==> config.mk <==
export PLATFORM = asap7
export DESIGN_NAME = pending_or_collector
export DESIGN_NICKNAME = d
export VERILOG_FILES = /design/src/rtl/pending_or_collector_pkg.sv /design/src/rtl/lowest_set_index.sv /design/src/rtl/pending_or_collector.sv
export SDC_FILE = /design/constraint.sdc
export NUM_CORES = 1
export LEC_CHECK = 0
export BUFFER_PORTS_ARGS = -buffer_cell BUFx2_ASAP7_75t_R
export CAP_MARGIN = 40
export CELL_PAD_IN_SITES_DETAIL_PLACEMENT = 0
export CELL_PAD_IN_SITES_GLOBAL_PLACEMENT = 1
export CORE_UTILIZATION = 37
export CORNER = TC
export CTS_BUF_LIST = BUFx4_ASAP7_75t_R
export CTS_CLUSTER_DIAMETER = 15
export DETAILED_ROUTE_END_ITERATION = 8
export PLACE_DENSITY = 0.95
export SLEW_MARGIN = 15
export SYNTH_ARGS = -nofsm -noshare
export SYNTH_HDL_FRONTEND = slang
export SYNTH_SLANG_ARGS = --single-unit
==> constraint.sdc <==
# times in ps, capacitances in fF
create_clock -name Clock -period 380 [get_ports Clock]
set_clock_uncertainty 20 [all_clocks]
set_input_delay 19 -clock Clock [delete_from_list [all_inputs] [get_ports Clock]]
set_output_delay 19 -clock Clock [all_outputs]
set_load 5 [all_outputs]
==> src/rtl/pending_or_collector_pkg.sv <==
`default_nettype none
// ============================================================================
// Module   : pending_or_collector_pkg
// Purpose  : Shared limits, default masks and a width helper for the
//            pending/OR request collector and its priority encoder.
// Revision : 1.0 - initial release
// ============================================================================
package pending_or_collector_pkg;

    // Largest supported number of request inputs; masks are sized to this.
    localparam int c_MAX_INPUTS = 32;

    // Default masks: no inversion, every input level-sensitive.
    localparam logic [c_MAX_INPUTS-1:0] c_DEFAULT_BUBBLES_MASK = '0;
    localparam logic [c_MAX_INPUTS-1:0] c_DEFAULT_EDGE_MASK    = '0;

    // Ceiling log2, clamped to at least one bit so a 2-input build still
    // gets a usable index port.
    function automatic int idx_width(input int value);
        int w;
        w = 1;
        for (int b = 1; b < 31; b++) begin
            if ((1 << b) < value) begin
                w = b + 1;
            end
        end
        return w;
    endfunction

endpackage
`default_nettype wire

==> src/rtl/lowest_set_index.sv <==
`default_nettype none
// ============================================================================
// Module   : lowest_set_index
// Purpose  : Combinational priority encoder. Reports whether any bit of the
//            input vector is set and the index of the lowest set bit
//            (0 when none is set).
// Ports    : i_vec [WIDTH]  vector to scan
//            any            1 when any bit of i_vec is set
//            idx  [IDX_W]   lowest set bit position, 0 if none
// Revision : 1.0 - initial release
// ============================================================================
module lowest_set_index
    import pending_or_collector_pkg::*;
#(
    parameter int WIDTH = 15,
    localparam int IDX_W = idx_width(WIDTH)
) (
    input  logic [WIDTH-1:0] i_vec,
    output logic             any,
    output logic [IDX_W-1:0] idx
);

    // Scanning from the top down lets the lowest set bit write last.
    always_comb begin
        any = |i_vec;
        idx = '0;
        for (int k = WIDTH - 1; k >= 0; k--) begin
            if (i_vec[k]) begin
                idx = k[IDX_W-1:0];
            end
        end
    end

endmodule
`default_nettype wire

==> src/rtl/pending_or_collector.sv <==
`default_nettype none
// ============================================================================
// Module   : pending_or_collector
// Purpose  : Registered interrupt/event aggregator. Each request input can be
//            inverted, optionally synchronised, and treated either as a level
//            (follows the input) or a rising edge (sticky until cleared).
//            Produces the registered OR of enabled pending bits and the
//            lowest enabled pending index.
// Ports    : Clock        rising-edge clock
//            Reset        synchronous active-high reset (overrides Tick)
//            Tick         clock enable, 0 holds every register
//            Inputs      [N] raw request lines
//            EnableMask  [N] lets Pending[i] reach Result/FirstIndex
//            ClearMask   [N] sticky bits to clear on ClearStrobe
//            ClearStrobe     one-cycle clear request, qualified by Tick
//            Pending     [N] registered pending bits (not masked)
//            Result          registered |(Pending & EnableMask)
//            FirstIndex  [IDX_W] lowest enabled pending index, 0 if none
// Revision : 1.0 - initial release
// ============================================================================
module pending_or_collector
    import pending_or_collector_pkg::*;
#(
    parameter int                      NR_OF_INPUTS = 15,
    parameter logic [c_MAX_INPUTS-1:0] BUBBLES_MASK = c_DEFAULT_BUBBLES_MASK,
    parameter logic [c_MAX_INPUTS-1:0] EDGE_MASK    = c_DEFAULT_EDGE_MASK,
    parameter int                      SYNC_STAGES  = 0,
    localparam int                     IDX_W        = idx_width(NR_OF_INPUTS)
) (
    input  logic                    Clock,
    input  logic                    Reset,
    input  logic                    Tick,
    input  logic [NR_OF_INPUTS-1:0] Inputs,
    input  logic [NR_OF_INPUTS-1:0] EnableMask,
    input  logic [NR_OF_INPUTS-1:0] ClearMask,
    input  logic                    ClearStrobe,
    output logic [NR_OF_INPUTS-1:0] Pending,
    output logic                    Result,
    output logic [IDX_W-1:0]        FirstIndex
);

    logic [NR_OF_INPUTS-1:0] w_sync_out;
    logic [NR_OF_INPUTS-1:0] w_real;
    logic [NR_OF_INPUTS-1:0] w_pending_d;
    logic [NR_OF_INPUTS-1:0] w_active;
    logic                    w_any;
    logic [IDX_W-1:0]        w_idx;

    logic [NR_OF_INPUTS-1:0] r_pending_q;
    logic [NR_OF_INPUTS-1:0] r_prev_q;
    logic                    r_result_q;
    logic [IDX_W-1:0]        r_first_idx_q;

    for (genvar i = 0; i < NR_OF_INPUTS; i++) begin : g_bit

        if (SYNC_STAGES > 0) begin : g_sync
            // Shift chain per input; held with Tick=0 like all other state.
            logic [SYNC_STAGES-1:0] r_sync_q;

            always_ff @(posedge Clock) begin
                if (Reset) begin
                    r_sync_q <= '0;
                end else if (Tick) begin
                    r_sync_q[0] <= Inputs[i];
                    for (int s = 1; s < SYNC_STAGES; s++) begin
                        r_sync_q[s] <= r_sync_q[s-1];
                    end
                end
            end

            assign w_sync_out[i] = r_sync_q[SYNC_STAGES-1];
        end else begin : g_nosync
            assign w_sync_out[i] = Inputs[i];
        end

        assign w_real[i] = w_sync_out[i] ^ BUBBLES_MASK[i];

        // Edge bits: a new rising edge is ORed after the clear term, so a
        // set in the same cycle as a clear leaves the bit at 1.
        // Level bits simply follow the conditioned input.
        assign w_pending_d[i] = EDGE_MASK[i]
                              ? ((w_real[i] & ~r_prev_q[i])
                                 | (r_pending_q[i] & ~(ClearStrobe & ClearMask[i])))
                              : w_real[i];
    end

    // Masking only shapes Result/FirstIndex; Pending keeps masked bits.
    assign w_active = w_pending_d & EnableMask;

    lowest_set_index #(
        .WIDTH (NR_OF_INPUTS)
    ) u_lowest_set_index (
        .i_vec (w_active),
        .any   (w_any),
        .idx   (w_idx)
    );

    // prev resets to all ones so inputs already active at reset release do
    // not register as edges on the first enabled cycle.
    always_ff @(posedge Clock) begin
        if (Reset) begin
            r_pending_q   <= '0;
            r_prev_q      <= '1;
            r_result_q    <= 1'b0;
            r_first_idx_q <= '0;
        end else if (Tick) begin
            r_pending_q   <= w_pending_d;
            r_prev_q      <= w_real;
            r_result_q    <= w_any;
            r_first_idx_q <= w_idx;
        end
    end

    assign Pending    = r_pending_q;
    assign Result     = r_result_q;
    assign FirstIndex = r_first_idx_q;

endmodule
`default_nettype wire
**Word-level counts from Yosys, hierarchy flattened**

Cells that the tools add are included.

- Register bits: 20
- Input port bits: 49
- Logic and storage cells: 20

- Multiplexer cells: 15
- Bitwise operators: 1
- Reductions and logical operators: 1

Operator list:

| operator | count |
|---|---|
| $mux W4 | 15 |
| $and A15 B15 Y15 | 1 |
| $reduce_or A15 Y1 | 1 |

**Depth between registers and ports, before layout**

Gate-level depths: netlist (run 1).

- Word-level depth: 16
- Depth in mapped cells: 6
- Gate-level depth less buffers: 5

**Cells and area by module**

From an unflattened synthesis (run 1), not the netlist that was laid out.

- Cells, all modules: 154
- Area total of the unflattened synthesis: 17.379 sq um

By module, submodules not included:

| module | times used | cells an instance | area each (sq um) | sequential area each (sq um) |
|---|---|---|---|---|
| pending_or_collector | 1 | 121 | 14.580 | 5.832 |
| lowest_set_index | 1 | 33 | 2.799 | 0.000 |

**Worst setup path before layout (run 1)**

Ideal clock, no wire load.

- Kind: input to register
- From: input port Inputs[12]
- To: register r_first_idx_q[0] (netlist: FirstIndex[0])
- Setup time: 20.1 ps
- Arrival: 140.5 ps
- Slack: 199.4 ps
- Stages on the path: 5
- Buffers on the path: 0
- Cell sequence: AND2x2 OA211x2 OA211x2 OA211x2 NOR2x2

- Cells in the longest elaborated chain, start to end: 14

Ends and longest elaborated chain:

| item | RTL line | source |
|---|---|---|
| start, declared | pending_or_collector.sv:33 | `input logic [NR_OF_INPUTS-1:0] Inputs,` |
| $and A15 B15 Y15 | pending_or_collector.sv:88 | `assign w_active = w_pending_d & EnableMask;` |
| $mux W4 (13 in a row) | lowest_set_index.sv:28 | `if (i_vec[k]) begin` |
| end signal, assigned | pending_or_collector.sv:110 | `r_first_idx_q <= w_idx;` |
| end, declared | pending_or_collector.sv:52 | `logic [IDX_W-1:0] r_first_idx_q;` |

Every way passes these cells.
A chain may end at the register's enable or synchronous reset.

==> tab_implementation.tex, run 1 <==
\begin{tabular}{lr}
\hline
Metric & Value \\
\hline
\multicolumn{2}{l}{\textbf{CTS}} \\
Number of buffers on the longest clock path & 2 \\
TritonCTS clock tree & done \\
Worst-path clk slew & 22 ps \\
Inserted Clock Buffers & 3 \\
Clock latency reported for the late side of the worst-skew pair & 51 ps \\
Clock net sink count & 20 \\
CTS H-tree depth & 1 \\
Root Driver & BUFx4\_ASAP7\_75t\_R \\
Post-cts gate resize count & 0 \\
\multicolumn{2}{l}{\textbf{Power and ir drop}} \\
Total internal power & 105 uW \\
Power share of the clock group & 0.225 \\
Power Density & 6510 nW/um2 \\
Reg power frac & 0.453 \\
Total power of the final layout & 153 uW \\
Switching share of power & 0.309 \\
Psw & 47.2 uW \\
Maximum vdd ir drop & 0.00154 V \\
Comb pwr share & 0.322 \\
Leakage power & 0.0184 uW \\
\multicolumn{2}{l}{\textbf{Yosys}} \\
Adder-cell share of the synthesized area & 0 \\
Dominant cell by count in the synthesized netlist & NAND2x1\_ASAP7\_75t\_R \\
Syn Area/Cell & 0.124 um2 \\
Complex-gate fraction of the synthesized area & 0.314 \\
Synthesized-area fraction occupied by and/or/nand/nor cells & 0.225 \\
Netlist cell types & 23 \\
Post-Syn Area & 16.0 um2 \\
Share of async-settable or async-resettable flops after synthesis & 0 \\
Total nets after synthesis & 178 \\
Xor/xnor share of the synthesized area & 0 \\
Yosys warnings & 1 \\
Cell type contributing the most total cell area after synthesis & DFFHQNx1\_ASAP7\_75t\_R \\
Top flip-flop cell by instance count after synthesis & DFFHQNx1\_ASAP7\_75t\_R \\
Dominant combinational cell family by area after synthesis & compound AO/OA/AOI/OAI gates \\
Area contributors post-synth & DFFHQNx1\_ASAP7\_75t\_R, OA211x2\_ASAP7\_75t\_R, NAND2x1\_ASAP7\_75t\_R \\
Cells after Synth & 129 \\
Synth top cells by count & NAND2x1\_ASAP7\_75t\_R, INVx1\_ASAP7\_75t\_R, DFFHQNx1\_ASAP7\_75t\_R, OA211x2\_ASAP7\_75t\_R, OA21x2\_ASAP7\_75t\_R \\
Share of Yosys cell area claimed by the top area cell type & 0.366 \\
Synthesized flop and latch total & 20 \\
Part of the Yosys area used for sequential elements & 0.366 \\
\multicolumn{2}{l}{\textbf{Critical path}} \\
Master of the slowest instance on the critical path & AO221x1\_ASAP7\_75t\_R \\
Kind of start point of the critical path & primary input \\
Cells along the critical path & BUFx2 > BUFx2 > INVx3 > AO221x1 > AO21x1 > OA211x2 > NOR2x2 > BUFx2 \\
Critical-path maximum fanout & 32 \\
Type of destination of the critical path & register \\
Worst path most repeated cell & BUFx2\_ASAP7\_75t\_R \\
Worst EP arrival & 236 ps \\
WP data required & 401 ps \\
Crit Path Class & in2reg \\
FF-to-FF Start & FirstIndex[0] \\
Max stage delay on crit path & 44 ps \\
Worst Setup SP & Tick \\
\multicolumn{2}{l}{\textbf{Detailed routing}} \\
DRT Pass-1 Iters & 4 \\
Post-route M2 wirelength & 142 um \\
Vias post-DR & 1468 \\
DR DRC count & 0 \\
Routed M4 length & 39 um \\
Wire length after detailed routing & 358 um \\
Mean routed wirelength per cell & 1.37 um \\
Total length of routed M3 wires & 152 um \\
Remaining antenna violation count & 0 \\
DRC marker count from the first detailed-route iteration & 12 \\
Vias per cell & 5.62 \\
\multicolumn{2}{l}{\textbf{Timing}} \\
Actual transition at the worst max-transition pin & 105 ps \\
Fin crit period & 215 ps \\
RSZ-0062 raised after global routing & no \\
Worst max-slew margin expressed relative to the limit & 0.671 \\
Count of final setup violators & 0 \\
Achievable Freq & 4.66 GHz \\
Setup TNS after final layout & 0 ps \\
Hold Worst Slack & 4.03 ps \\
Final max-slew violation count & 0 \\
Final worst path period share & 0.565 \\
Final Hold Viols & 0 \\
\multicolumn{2}{l}{\textbf{GRT}} \\
Vias in the first global route & 1396 \\
Global-route wire length before repair & 591 um \\
Global routing usage summed across all routing layers & 0.0620 \\
GRT Residual Overflow & 0 \\
Largest net degree at the start of global routing & 33 \\
\multicolumn{2}{l}{\textbf{Floorplanning}} \\
Die Wd & 8.57 um \\
Die height & 8.57 um \\
Count of boundary I/O pins & 69 \\
Effective utilization at floorplan & 0.377 \\
Cell Rows & 24 \\
Area of the placeable core & 42.3 um2 \\
Area of the die & 73.4 um2 \\
\multicolumn{2}{l}{\textbf{Placement}} \\
Count of buffers from port buffering & 52 \\
Total half-perimeter wirelength after legalization and detailed placement & 271 um \\
Final weighted congestion of routability-driven global placement & 0.505 \\
\multicolumn{2}{l}{\textbf{Worst hold path}} \\
Startpoint of the most critical hold path & Inputs[5] \\
Type of the worst min-delay path & in2reg \\
\multicolumn{2}{l}{\textbf{Cells and area}} \\
Antenna Cells & 0 \\
\# fillers & 257 \\
Syn-to-layout area delta & 47.1\% \\
Fraction of layout instances using a drive strength above 1 & 0.577 \\
Count of nets after finishing & 263 \\
\multicolumn{2}{l}{\textbf{Status}} \\
Result of the run & finished clean \\
\multicolumn{2}{l}{\textbf{Job}} \\
Max-cap violations & 0 \\
\hline
\end{tabular}
logic make-up (layout without fill, tap and decap cells):
| kind of cell | after synthesis | after routing |
|---|---|---|
| buf+inv | 29 | 113 |
| compound gates | 42 | 42 |
| simple gates | 38 | 38 |
| flops | 20 | 20 |
stage by stage:
step                      cell area, um2  instances  utilization  setup WS [ps]
final                               23.5        261        0.554            165
after global routing                23.5        261        0.554            161
after CTS                           23.5        261        0.554            165
after detailed placement            20.7        224        0.489            136
after global placement              20.7        224        0.489            137
after floorplan                     16.0        129            -            199
critical path, delay by kind of cell:
| family | cells | cell delay, ps |
|---|---|---|
| buffers and inverters | 4 | 104 |
| AO/OA/AOI/OAI | 3 | 101 |
| AND/OR/NAND/NOR | 1 | 10 |
power groups by stage:
stage | logic, uW | registers [uW] | clock network, uW
2_1_floorplan | 29.2 | 71.3 | 0
3_3_place_gp | 43.3 | 71.6 | 0
3_5_place_dp | 43.5 | 71.6 | 0
4_1_cts | 49.3 | 69.2 | 35.6
5_1_grt | 51.1 | 69.4 | 37.4
6_report | 49.1 | 69.2 | 34.4
per-layer routing:
metal | vias to the layer above | part of all wire | GRT usage
M1 | 608 | - | -
M2 | 752 | 0.40 | 0.131
M3 | 85 | 0.42 | 0.111
M4 | 23 | 0.11 | 0.0285
M5 | 0 | 0.070 | 0.0351
M6 | 0 | 0 | 0
M7 | - | 0 | 0
placed cells by master, fill, tap and decap left out, types with 2 or more instances in the layout:
master                synthesis  routed
AO32x1_ASAP7_75t_R            2       2
BUFx2_ASAP7_75t_R             3      85
BUFx4_ASAP7_75t_R             0       3
AO221x1_ASAP7_75t_R           2       2
OA211x2_ASAP7_75t_R          20      20
AO22x1_ASAP7_75t_R            3       3
NOR2x2_ASAP7_75t_R            2       2
AND4x1_ASAP7_75t_R            2       2
DFFHQNx1_ASAP7_75t_R         20      20
INVx1_ASAP7_75t_R            23      23
NOR2x1_ASAP7_75t_R            5       5
NAND2x1_ASAP7_75t_R          25      25
AO21x1_ASAP7_75t_R            2       2
OR2x2_ASAP7_75t_R             2       2
AOI22x1_ASAP7_75t_R           4       4
OA21x2_ASAP7_75t_R            6       6
path summary, 6_finish.rpt:
check / cells after the start / end / slack (ps)
setup / recovery: 8 / FirstIndex[0] / 165
hold / removal: 3 / Pending[5] / 4
setup reg to reg: 4 / FirstIndex[0] / 202
hold reg to reg: 2 / Result / 52
sequential cells by signal (all words and copies together), names as in the netlist:
signal	count
FirstIndex	4
Pending	15
Result	1
area by class of cell:
| class | count | area (um2) | area share |
|---|---|---|---|
| Clock buffer | 3 | 0.306 | 0.0131 |
| Clock inverter | 1 | 0.0583 | 0.00249 |
| Inverter | 24 | 1.08 | 0.0460 |
| Multi-Input combinational cell | 80 | 8.59 | 0.366 |
| Sequential cell | 20 | 5.83 | 0.249 |
| Tap cell | 48 | 1.40 | 0.0597 |
| Timing Repair Buffer | 85 | 6.20 | 0.264 |
timing repair:
action	in CTS	in global routing
setup buffers	0	0
hold endpoints to repair	20	0
hold buffers	33	0
(Power assumes the default switching activity.)
==> inputs of run 2 (changes only) <==
ABC_AREA = 1   (was not set)
CORE_UTILIZATION = 33   (was 37)
PLACE_DENSITY = 0.89   (was 0.95)
clock period = 220 ps   (was 380 ps; I/O delays follow)
==> run 2 against run 1 <==
Via count increased by 0.48%. Non-clock buffer count grew 21. Utilization down 1.5 points. Hold slack improved by 0.30 ps. Register-to-register slack got worse by 140 ps. Flip-flop and latch count unchanged. Area after synthesis is 2.6% lower. Critical path depth is 5 higher. Cell count rose by 10%. Largest power group unchanged.
==> tab_implementation.tex, run 2 <==
\begin{tabular}{lr}
\hline
Metric & Value \\
\hline
\multicolumn{2}{l}{\textbf{Status}} \\
Result of the run & finished clean \\
\multicolumn{2}{l}{\textbf{Floorplanning}} \\
Die Wd & 8.86 um (+3.5\%) \\
Area of the placeable core & 45.9 um2 (+8.5\%) \\
Cell Rows & 25 (+4.2\%) \\
Die height & 8.86 um (+3.5\%) \\
Count of boundary I/O pins & 69 (unchanged) \\
Area of the die & 78.5 um2 (+7.1\%) \\
Effective utilization at floorplan & 0.338 (-0.0383) \\
\multicolumn{2}{l}{\textbf{Detailed routing}} \\
Vias post-DR & 1475 (+0.48\%) \\
Wire length after detailed routing & 365 um (+2.0\%) \\
DRC marker count from the first detailed-route iteration & 6 (-6) \\
Vias per cell & 5.12 (-8.9\%) \\
DR DRC count & 0 (unchanged) \\
DRT Pass-1 Iters & 2 (-2) \\
Remaining antenna violation count & 0 (unchanged) \\
Total length of routed M3 wires & 172 um (+13\%) \\
Mean routed wirelength per cell & 1.27 um (-7.6\%) \\
Routed M4 length & 31 um (-21\%) \\
Post-route M2 wirelength & 133 um (-6.3\%) \\
\multicolumn{2}{l}{\textbf{Timing}} \\
Actual transition at the worst max-transition pin & 86.0 ps (-19.1 ps) \\
Count of final setup violators & 0 (unchanged) \\
RSZ-0062 raised after global routing & no \\
Worst max-slew margin expressed relative to the limit & 0.731 (+0.0598) \\
Fin crit period & 183 ps \\
Setup TNS after final layout & 0 ps (unchanged) \\
Final Hold Viols & 0 (unchanged) \\
Final worst path period share & 0.831 \\
Achievable Freq & 5.47 GHz \\
Final max-slew violation count & 0 (unchanged) \\
\multicolumn{2}{l}{\textbf{Power and ir drop}} \\
Switching share of power & 0.300 (-0.00910) \\
Psw & 81.6 uW (+73\%) \\
Total power of the final layout & 272 uW (+78\%) \\
Power share of the clock group & 0.208 (-0.017) \\
Reg power frac & 0.429 (-0.024) \\
Power Density & 11000 nW/um2 (+69\%) \\
Maximum vdd ir drop & 0.00366 V (+140\%) \\
Comb pwr share & 0.363 (+0.041) \\
Total internal power & 190 uW (+81\%) \\
Leakage power & 0.0211 uW (+14\%) \\
\multicolumn{2}{l}{\textbf{Yosys}} \\
Yosys warnings & 1 (unchanged) \\
Cell type contributing the most total cell area after synthesis & DFFHQNx1\_ASAP7\_75t\_R \\
Post-Syn Area & 15.5 um2 (-2.6\%) \\
Syn Area/Cell & 0.116 um2 (-6.2\%) \\
Cells after Synth & 134 (+3.9\%) \\
Dominant cell by count in the synthesized netlist & OA21x2\_ASAP7\_75t\_R \\
Synth top cells by count & OA21x2\_ASAP7\_75t\_R, INVx1\_ASAP7\_75t\_R, DFFHQNx1\_ASAP7\_75t\_R \\
Netlist cell types & 16 (-30\%) \\
Area contributors post-synth & DFFHQNx1\_ASAP7\_75t\_R, OA21x2\_ASAP7\_75t\_R, INVx1\_ASAP7\_75t\_R \\
Top flip-flop cell by instance count after synthesis & DFFHQNx1\_ASAP7\_75t\_R \\
Total nets after synthesis & 183 (+2.8\%) \\
Share of async-settable or async-resettable flops after synthesis & 0 (unchanged) \\
Synthesized flop and latch total & 20 (unchanged) \\
Part of the Yosys area used for sequential elements & 0.375 (+0.00960) \\
Share of Yosys cell area claimed by the top area cell type & 0.375 (+0.00960) \\
\multicolumn{2}{l}{\textbf{Worst hold path}} \\
Type of the worst min-delay path & in2reg \\
\multicolumn{2}{l}{\textbf{CTS}} \\
Post-cts gate resize count & 0 (unchanged) \\
Worst-path clk slew & 21 ps (about the same) \\
Number of hold buffers added after cts & 52 (+58\%) \\
Inserted Clock Buffers & 3 (unchanged) \\
CTS H-tree depth & 1 (unchanged) \\
Number of buffers on the longest clock path & 2 (unchanged) \\
Post-CTS setup-driven buffer insertion count & 0 (unchanged) \\
TritonCTS clock tree & done \\
Root Driver & BUFx4\_ASAP7\_75t\_R \\
Clock net sink count & 20 (unchanged) \\
Clock latency reported for the late side of the worst-skew pair & 51 ps (about the same) \\
\multicolumn{2}{l}{\textbf{Cells and area}} \\
Most common cell after layout, fill and taps aside & BUFx2\_ASAP7\_75t\_R \\
Commonest cells after routing, fill and taps aside & BUFx2\_ASAP7\_75t\_R, OA21x2\_ASAP7\_75t\_R, INVx1\_ASAP7\_75t\_R, DFFHQNx1\_ASAP7\_75t\_R, NAND2x1\_ASAP7\_75t\_R \\
Fraction of layout instances using a drive strength above 1 & 0.655 (+0.0780) \\
Antenna Cells & 0 (unchanged) \\
Number of flip-flops under the largest register name & 15 (unchanged) \\
Syn-to-layout area delta & 59.3\% \\
Count of nets after finishing & 289 (+9.9\%) \\
\# fillers & 270 (+5.1\%) \\
\multicolumn{2}{l}{\textbf{Job}} \\
Max-cap violations & 0 (unchanged) \\
\multicolumn{2}{l}{\textbf{GRT}} \\
GRT Residual Overflow & 0 (unchanged) \\
Largest net degree at the start of global routing & 23 (-30\%) \\
Vias in the first global route & 1535 (+10\%) \\
Global routing usage summed across all routing layers & 0.0609 (-0.00108) \\
Global-route wire length before repair & 613 um (+3.7\%) \\
\multicolumn{2}{l}{\textbf{Placement}} \\
Final weighted congestion of routability-driven global placement & 0.484 (-4.2\%) \\
Total half-perimeter wirelength after legalization and detailed placement & 258 um (-4.8\%) \\
Count of buffers from port buffering & 52 (unchanged) \\
\multicolumn{2}{l}{\textbf{Critical path}} \\
Crit Path Class & in2reg \\
Critical-path maximum fanout & 3 (-91\%) \\
WP data required & 241 ps (-160 ps) \\
Worst EP arrival & 204 ps (-32 ps) \\
Type of destination of the critical path & register \\
Kind of start point of the critical path & primary input \\
\hline
\end{tabular}
==> run 2: worst max-delay path, stage by stage <==
cell and delay, ps:
BUFx2_ASAP7_75t_R 15, BUFx2_ASAP7_75t_R 22, NAND2x1_ASAP7_75t_R 15, NAND2x1_ASAP7_75t_R 12
AOI21x1_ASAP7_75t_R 14, OAI21x1_ASAP7_75t_R 12, AOI21x1_ASAP7_75t_R 15, OAI21x1_ASAP7_75t_R 12
AOI21x1_ASAP7_75t_R 14, OAI21x1_ASAP7_75t_R 12, AOI21x1_ASAP7_75t_R 13, BUFx2_ASAP7_75t_R 19
BUFx2_ASAP7_75t_R 16
==> run 2: final cells by class <==
type,instances,area [um2],share of cell area
multi-input cells,83,8.19,0.331
repair buffers,106,7.81,0.316
flip-flops and latches,20,5.83,0.236
well taps,50,1.46,0.0589
inverters,26,1.15,0.0465
clock buffers,3,0.306,0.0124
==> run 2: per-layer routing <==
layer / vias to the layer above / part of all wire / global-route usage
M7: - / 0 / 0
M6: 0 / 0 / 0
M5: 0 / 0.071 / 0.0299
M4: 32 / 0.085 / 0.0243
M3: 71 / 0.47 / 0.127
M2: 734 / 0.36 / 0.114
M1: 638 / - / -
==> run 2: through the flow <==
stage               area (um2)  utilization  hold slack (ps)  instances  setup WS (ps)
global route              24.8        0.539             6.39        288           28.0
CTS                       24.8        0.539             3.26        288           37.7
detailed placement        20.7        0.450             4.62        233           12.8
floorplan                 15.5            -            -14.3        134           40.7
global placement          20.7        0.450             4.08        233           13.4
finish                    24.8        0.539             4.33        288           37.2
==> run 2: cells by family (layout without fill, tap and decap cells) <==
| family | after synthesis | in the layout | share of synthesized area |
|---|---|---|---|
| AOI/OAI and AO/OA | 55 | 55 | 0.364 |
| buffers and inverters | 31 | 135 | 0.0976 |
| DFF | 20 | 20 | 0.375 |
| and+or+nand+nor | 28 | 28 | 0.163 |
==> run 2: final timing paths <==
| check | startpoint | slack [ps] | depth (start not counted) | endpoint |
|---|---|---|---|---|
| max | Inputs[12] | 37 | 13 | FirstIndex[0] |
| min | Tick | 4 | 3 | FirstIndex[1] |
| max reg2reg | Pending[14] | 65 | 4 | Pending[14] |
| min reg2reg | FirstIndex[2] | 48 | 2 | FirstIndex[2] |
==> run 2: power by group through the flow <==
stage,registers [uW],clock network (uW),logic [uW]
after floorplan,121,0,57.5
after global placement,121,0,81.8
after detailed placement,121,0,82.1
after CTS,117,58.5,98.8
after global routing,117,60.4,103
final,117,56.4,98.7
==> inputs of run 3 (changes only) <==
clock period = 180 ps   (was 220 ps; I/O delays follow)
==> run 3 against run 2 <==
Largest power group unchanged. Highest routed layer unchanged. Power is 29% higher. Wire length grew 7.9%. Utilization up 3.6 points. Critical endpoint is now Pending[3].
==> tab_implementation.tex, run 3 (synthesis results as in run 2) <==
\begin{tabular}{lr}
\hline
Metric & Value \\
\hline
\multicolumn{2}{l}{\textbf{Critical path}} \\
Cell depth of the worst setup path & 2 (-11) \\
Kind of start point of the critical path & register \\
Max stage delay on crit path & 53 ps (+31 ps) \\
WP data required & 151 ps (-90 ps) \\
Worst EP arrival & 147 ps (-57 ps) \\
Critical-path maximum fanout & 2 (-1) \\
Type of destination of the critical path & output pin \\
Crit Path Class & reg2out \\
Register-to-Register Path Depth & 4 (unchanged) \\
Master of the slowest instance on the critical path & DFFHQNx1\_ASAP7\_75t\_R \\
Cells along the critical path & INVx1 > BUFx3 \\
Crit-path leading delay family & flip-flops \\
Critical path buffer and inverter count & 2 (-2) \\
\multicolumn{2}{l}{\textbf{Floorplanning}} \\
Die Wd & 8.86 um (unchanged) \\
Area of the die & 78.5 um2 (unchanged) \\
Count of boundary I/O pins & 69 (unchanged) \\
Effective utilization at floorplan & 0.338 (unchanged) \\
Area of the placeable core & 45.9 um2 (unchanged) \\
Die height & 8.86 um (unchanged) \\
Cell Rows & 25 (unchanged) \\
\multicolumn{2}{l}{\textbf{Timing}} \\
Worst max-slew margin expressed relative to the limit & 0.794 (+0.0632) \\
RSZ-0062 raised after global routing & no \\
Fin crit period & 176 ps \\
Actual transition at the worst max-transition pin & 65.8 ps (-20.2 ps) \\
Final max-slew violation count & 0 (unchanged) \\
Final Hold Viols & 0 (unchanged) \\
Final worst path period share & 0.977 \\
Count of final setup violators & 0 (unchanged) \\
Achievable Freq & 5.68 GHz \\
\multicolumn{2}{l}{\textbf{Detailed routing}} \\
DRC marker count from the first detailed-route iteration & 9 (+3) \\
Vias post-DR & 1556 (+5.5\%) \\
DRT Pass-1 Iters & 2 (unchanged) \\
Remaining antenna violation count & 0 (unchanged) \\
Vias per cell & 5.14 (+0.27\%) \\
DR DRC count & 0 (unchanged) \\
Mean routed wirelength per cell & 1.30 um (+2.6\%) \\
Wire length after detailed routing & 394 um (+7.9\%) \\
\multicolumn{2}{l}{\textbf{Cells and area}} \\
Antenna Cells & 0 (unchanged) \\
Non-filler instance count after layout & 303 (+5.2\%) \\
Final standard cell area without fillers & 26.4 um2 (+6.6\%) \\
Syn-to-layout area delta & 69.8\% \\
Most common cell after layout, fill and taps aside & BUFx2\_ASAP7\_75t\_R \\
Combined area of the multi-input logic cells & 8.25 um2 (+0.71\%) \\
\# fillers & 249 (-7.8\%) \\
Count of nets after finishing & 303 (+4.8\%) \\
Fraction of layout instances using a drive strength above 1 & 0.680 (+0.0244) \\
Sequential standard cell area & 5.83 um2 (unchanged) \\
Commonest cells after routing, fill and taps aside & BUFx2\_ASAP7\_75t\_R, OA21x2\_ASAP7\_75t\_R, BUFx3\_ASAP7\_75t\_R, INVx1\_ASAP7\_75t\_R, DFFHQNx1\_ASAP7\_75t\_R \\
Number of flip-flops under the largest register name & 15 (unchanged) \\
\multicolumn{2}{l}{\textbf{Power and ir drop}} \\
Leakage power & 0.0236 uW (+12\%) \\
Maximum vdd ir drop & 0.00314 V (-14\%) \\
Power Density & 13200 nW/um2 (+21\%) \\
\multicolumn{2}{l}{\textbf{GRT}} \\
Global-route wire length before repair & 637 um (+3.9\%) \\
Largest net degree at the start of global routing & 19 (-17\%) \\
Vias in the first global route & 1687 (+9.9\%) \\
Global routing usage summed across all routing layers & 0.0634 (+0.00252) \\
GRT Residual Overflow & 0 (unchanged) \\
\multicolumn{2}{l}{\textbf{CTS}} \\
Worst-path clk slew & 24 ps (+3 ps) \\
TritonCTS clock tree & done \\
Root Driver & BUFx4\_ASAP7\_75t\_R \\
Clock net sink count & 20 (unchanged) \\
Inserted Clock Buffers & 3 (unchanged) \\
CTS H-tree depth & 1 (unchanged) \\
Clock latency reported for the late side of the worst-skew pair & 53 ps (+2 ps) \\
Number of buffers on the longest clock path & 2 (unchanged) \\
\multicolumn{2}{l}{\textbf{Job}} \\
Max-cap violations & 0 (unchanged) \\
\multicolumn{2}{l}{\textbf{Worst hold path}} \\
Type of the worst min-delay path & in2reg \\
Hold-critical path depth & 7 (+4) \\
\multicolumn{2}{l}{\textbf{Status}} \\
Result of the run & finished clean \\
\multicolumn{2}{l}{\textbf{Placement}} \\
Standard cell area after detailed placement & 21.9 um2 (+6.2\%) \\
Placed Instances & 247 (+6.0\%) \\
Count of buffers from port buffering & 52 (unchanged) \\
Total half-perimeter wirelength after legalization and detailed placement & 272 um (+5.7\%) \\
Final weighted congestion of routability-driven global placement & 0.484 (about the same) \\
\hline
\end{tabular}
-- run 3: cell types whose count changed in the layout (fill, tap and decap cells not counted), sizes merged --
cell | before | now
BUF | 109 | 123
INV | 26 | 27
-- run 3: final timing paths --
kind | startpoint | endpoint | slack [ps]
setup / recovery | Pending[3] | Pending[3] | 4
hold / removal | EnableMask[4] | FirstIndex[0] | 0.07
setup reg to reg | Pending[3] | Pending[3] | 21
hold reg to reg | FirstIndex[2] | FirstIndex[2] | 48
-- run 3: final cells by class --
cell class / count / share of cell area
sequential: 20 / 0.221
multi-input combinational: 83 / 0.313
clock inverter: 1 / 0.00221
inverter: 26 / 0.0436
timing repair buffer: 120 / 0.354
tap: 50 / 0.0552
clock buffer: 3 / 0.0116
-- run 3: repair_timing --
action	4_1_cts	5_1_grt
endpoints found under the hold margin	19	1
resized for setup	0	16
setup buffers	1	0
pin swaps	0	7
hold buffers	51	1
endpoints found under the setup margin	1	16
-- run 3: metal layers --
layer	routed length (um)	share of wire	GRT usage	up-vias
M1	-	-	-	667
M2	136	0.35	0.112	767
M3	188	0.48	0.135	87
M4	34	0.086	0.0174	35
M5	35	0.089	0.0443	0
M6	0	0	0	0
M7	0	0	0	-
-- run 3: through the flow --
stage / total power, uW / util / setup slack [ps] / hold slack (ps) / setup TNS (ps)
after floorplan: 218 / - / 2.75 / -16.3 / 0
after global placement: 256 / 0.478 / -17.1 / 2.52 / -67.1
after detailed placement: 256 / 0.478 / -19.6 / 2.60 / -69.7
after CTS: 348 / 0.569 / 0.360 / 6.74 / 0
after global routing: 359 / 0.575 / 0.464 / 3.23 / 0
final: 350 / 0.575 / 4.09 / 0.0694 / 0
-- run 3: where the power goes --
part	switching (uW)	internal (uW)	total, uW	leakage [uW]
registers	2.79	140	143	0.00454
clock network	42.4	31.8	74.2	0.000409
logic	61.3	71.3	133	0.0186
-- run 3: tightest hold or removal path: stages --
cell and delay, ps:
BUFx2_ASAP7_75t_R 15, NAND2x1_ASAP7_75t_R 9, OAI21x1_ASAP7_75t_R 8, AOI21x1_ASAP7_75t_R 10
OAI21x1_ASAP7_75t_R 12, AOI21x1_ASAP7_75t_R 8, BUFx2_ASAP7_75t_R 17
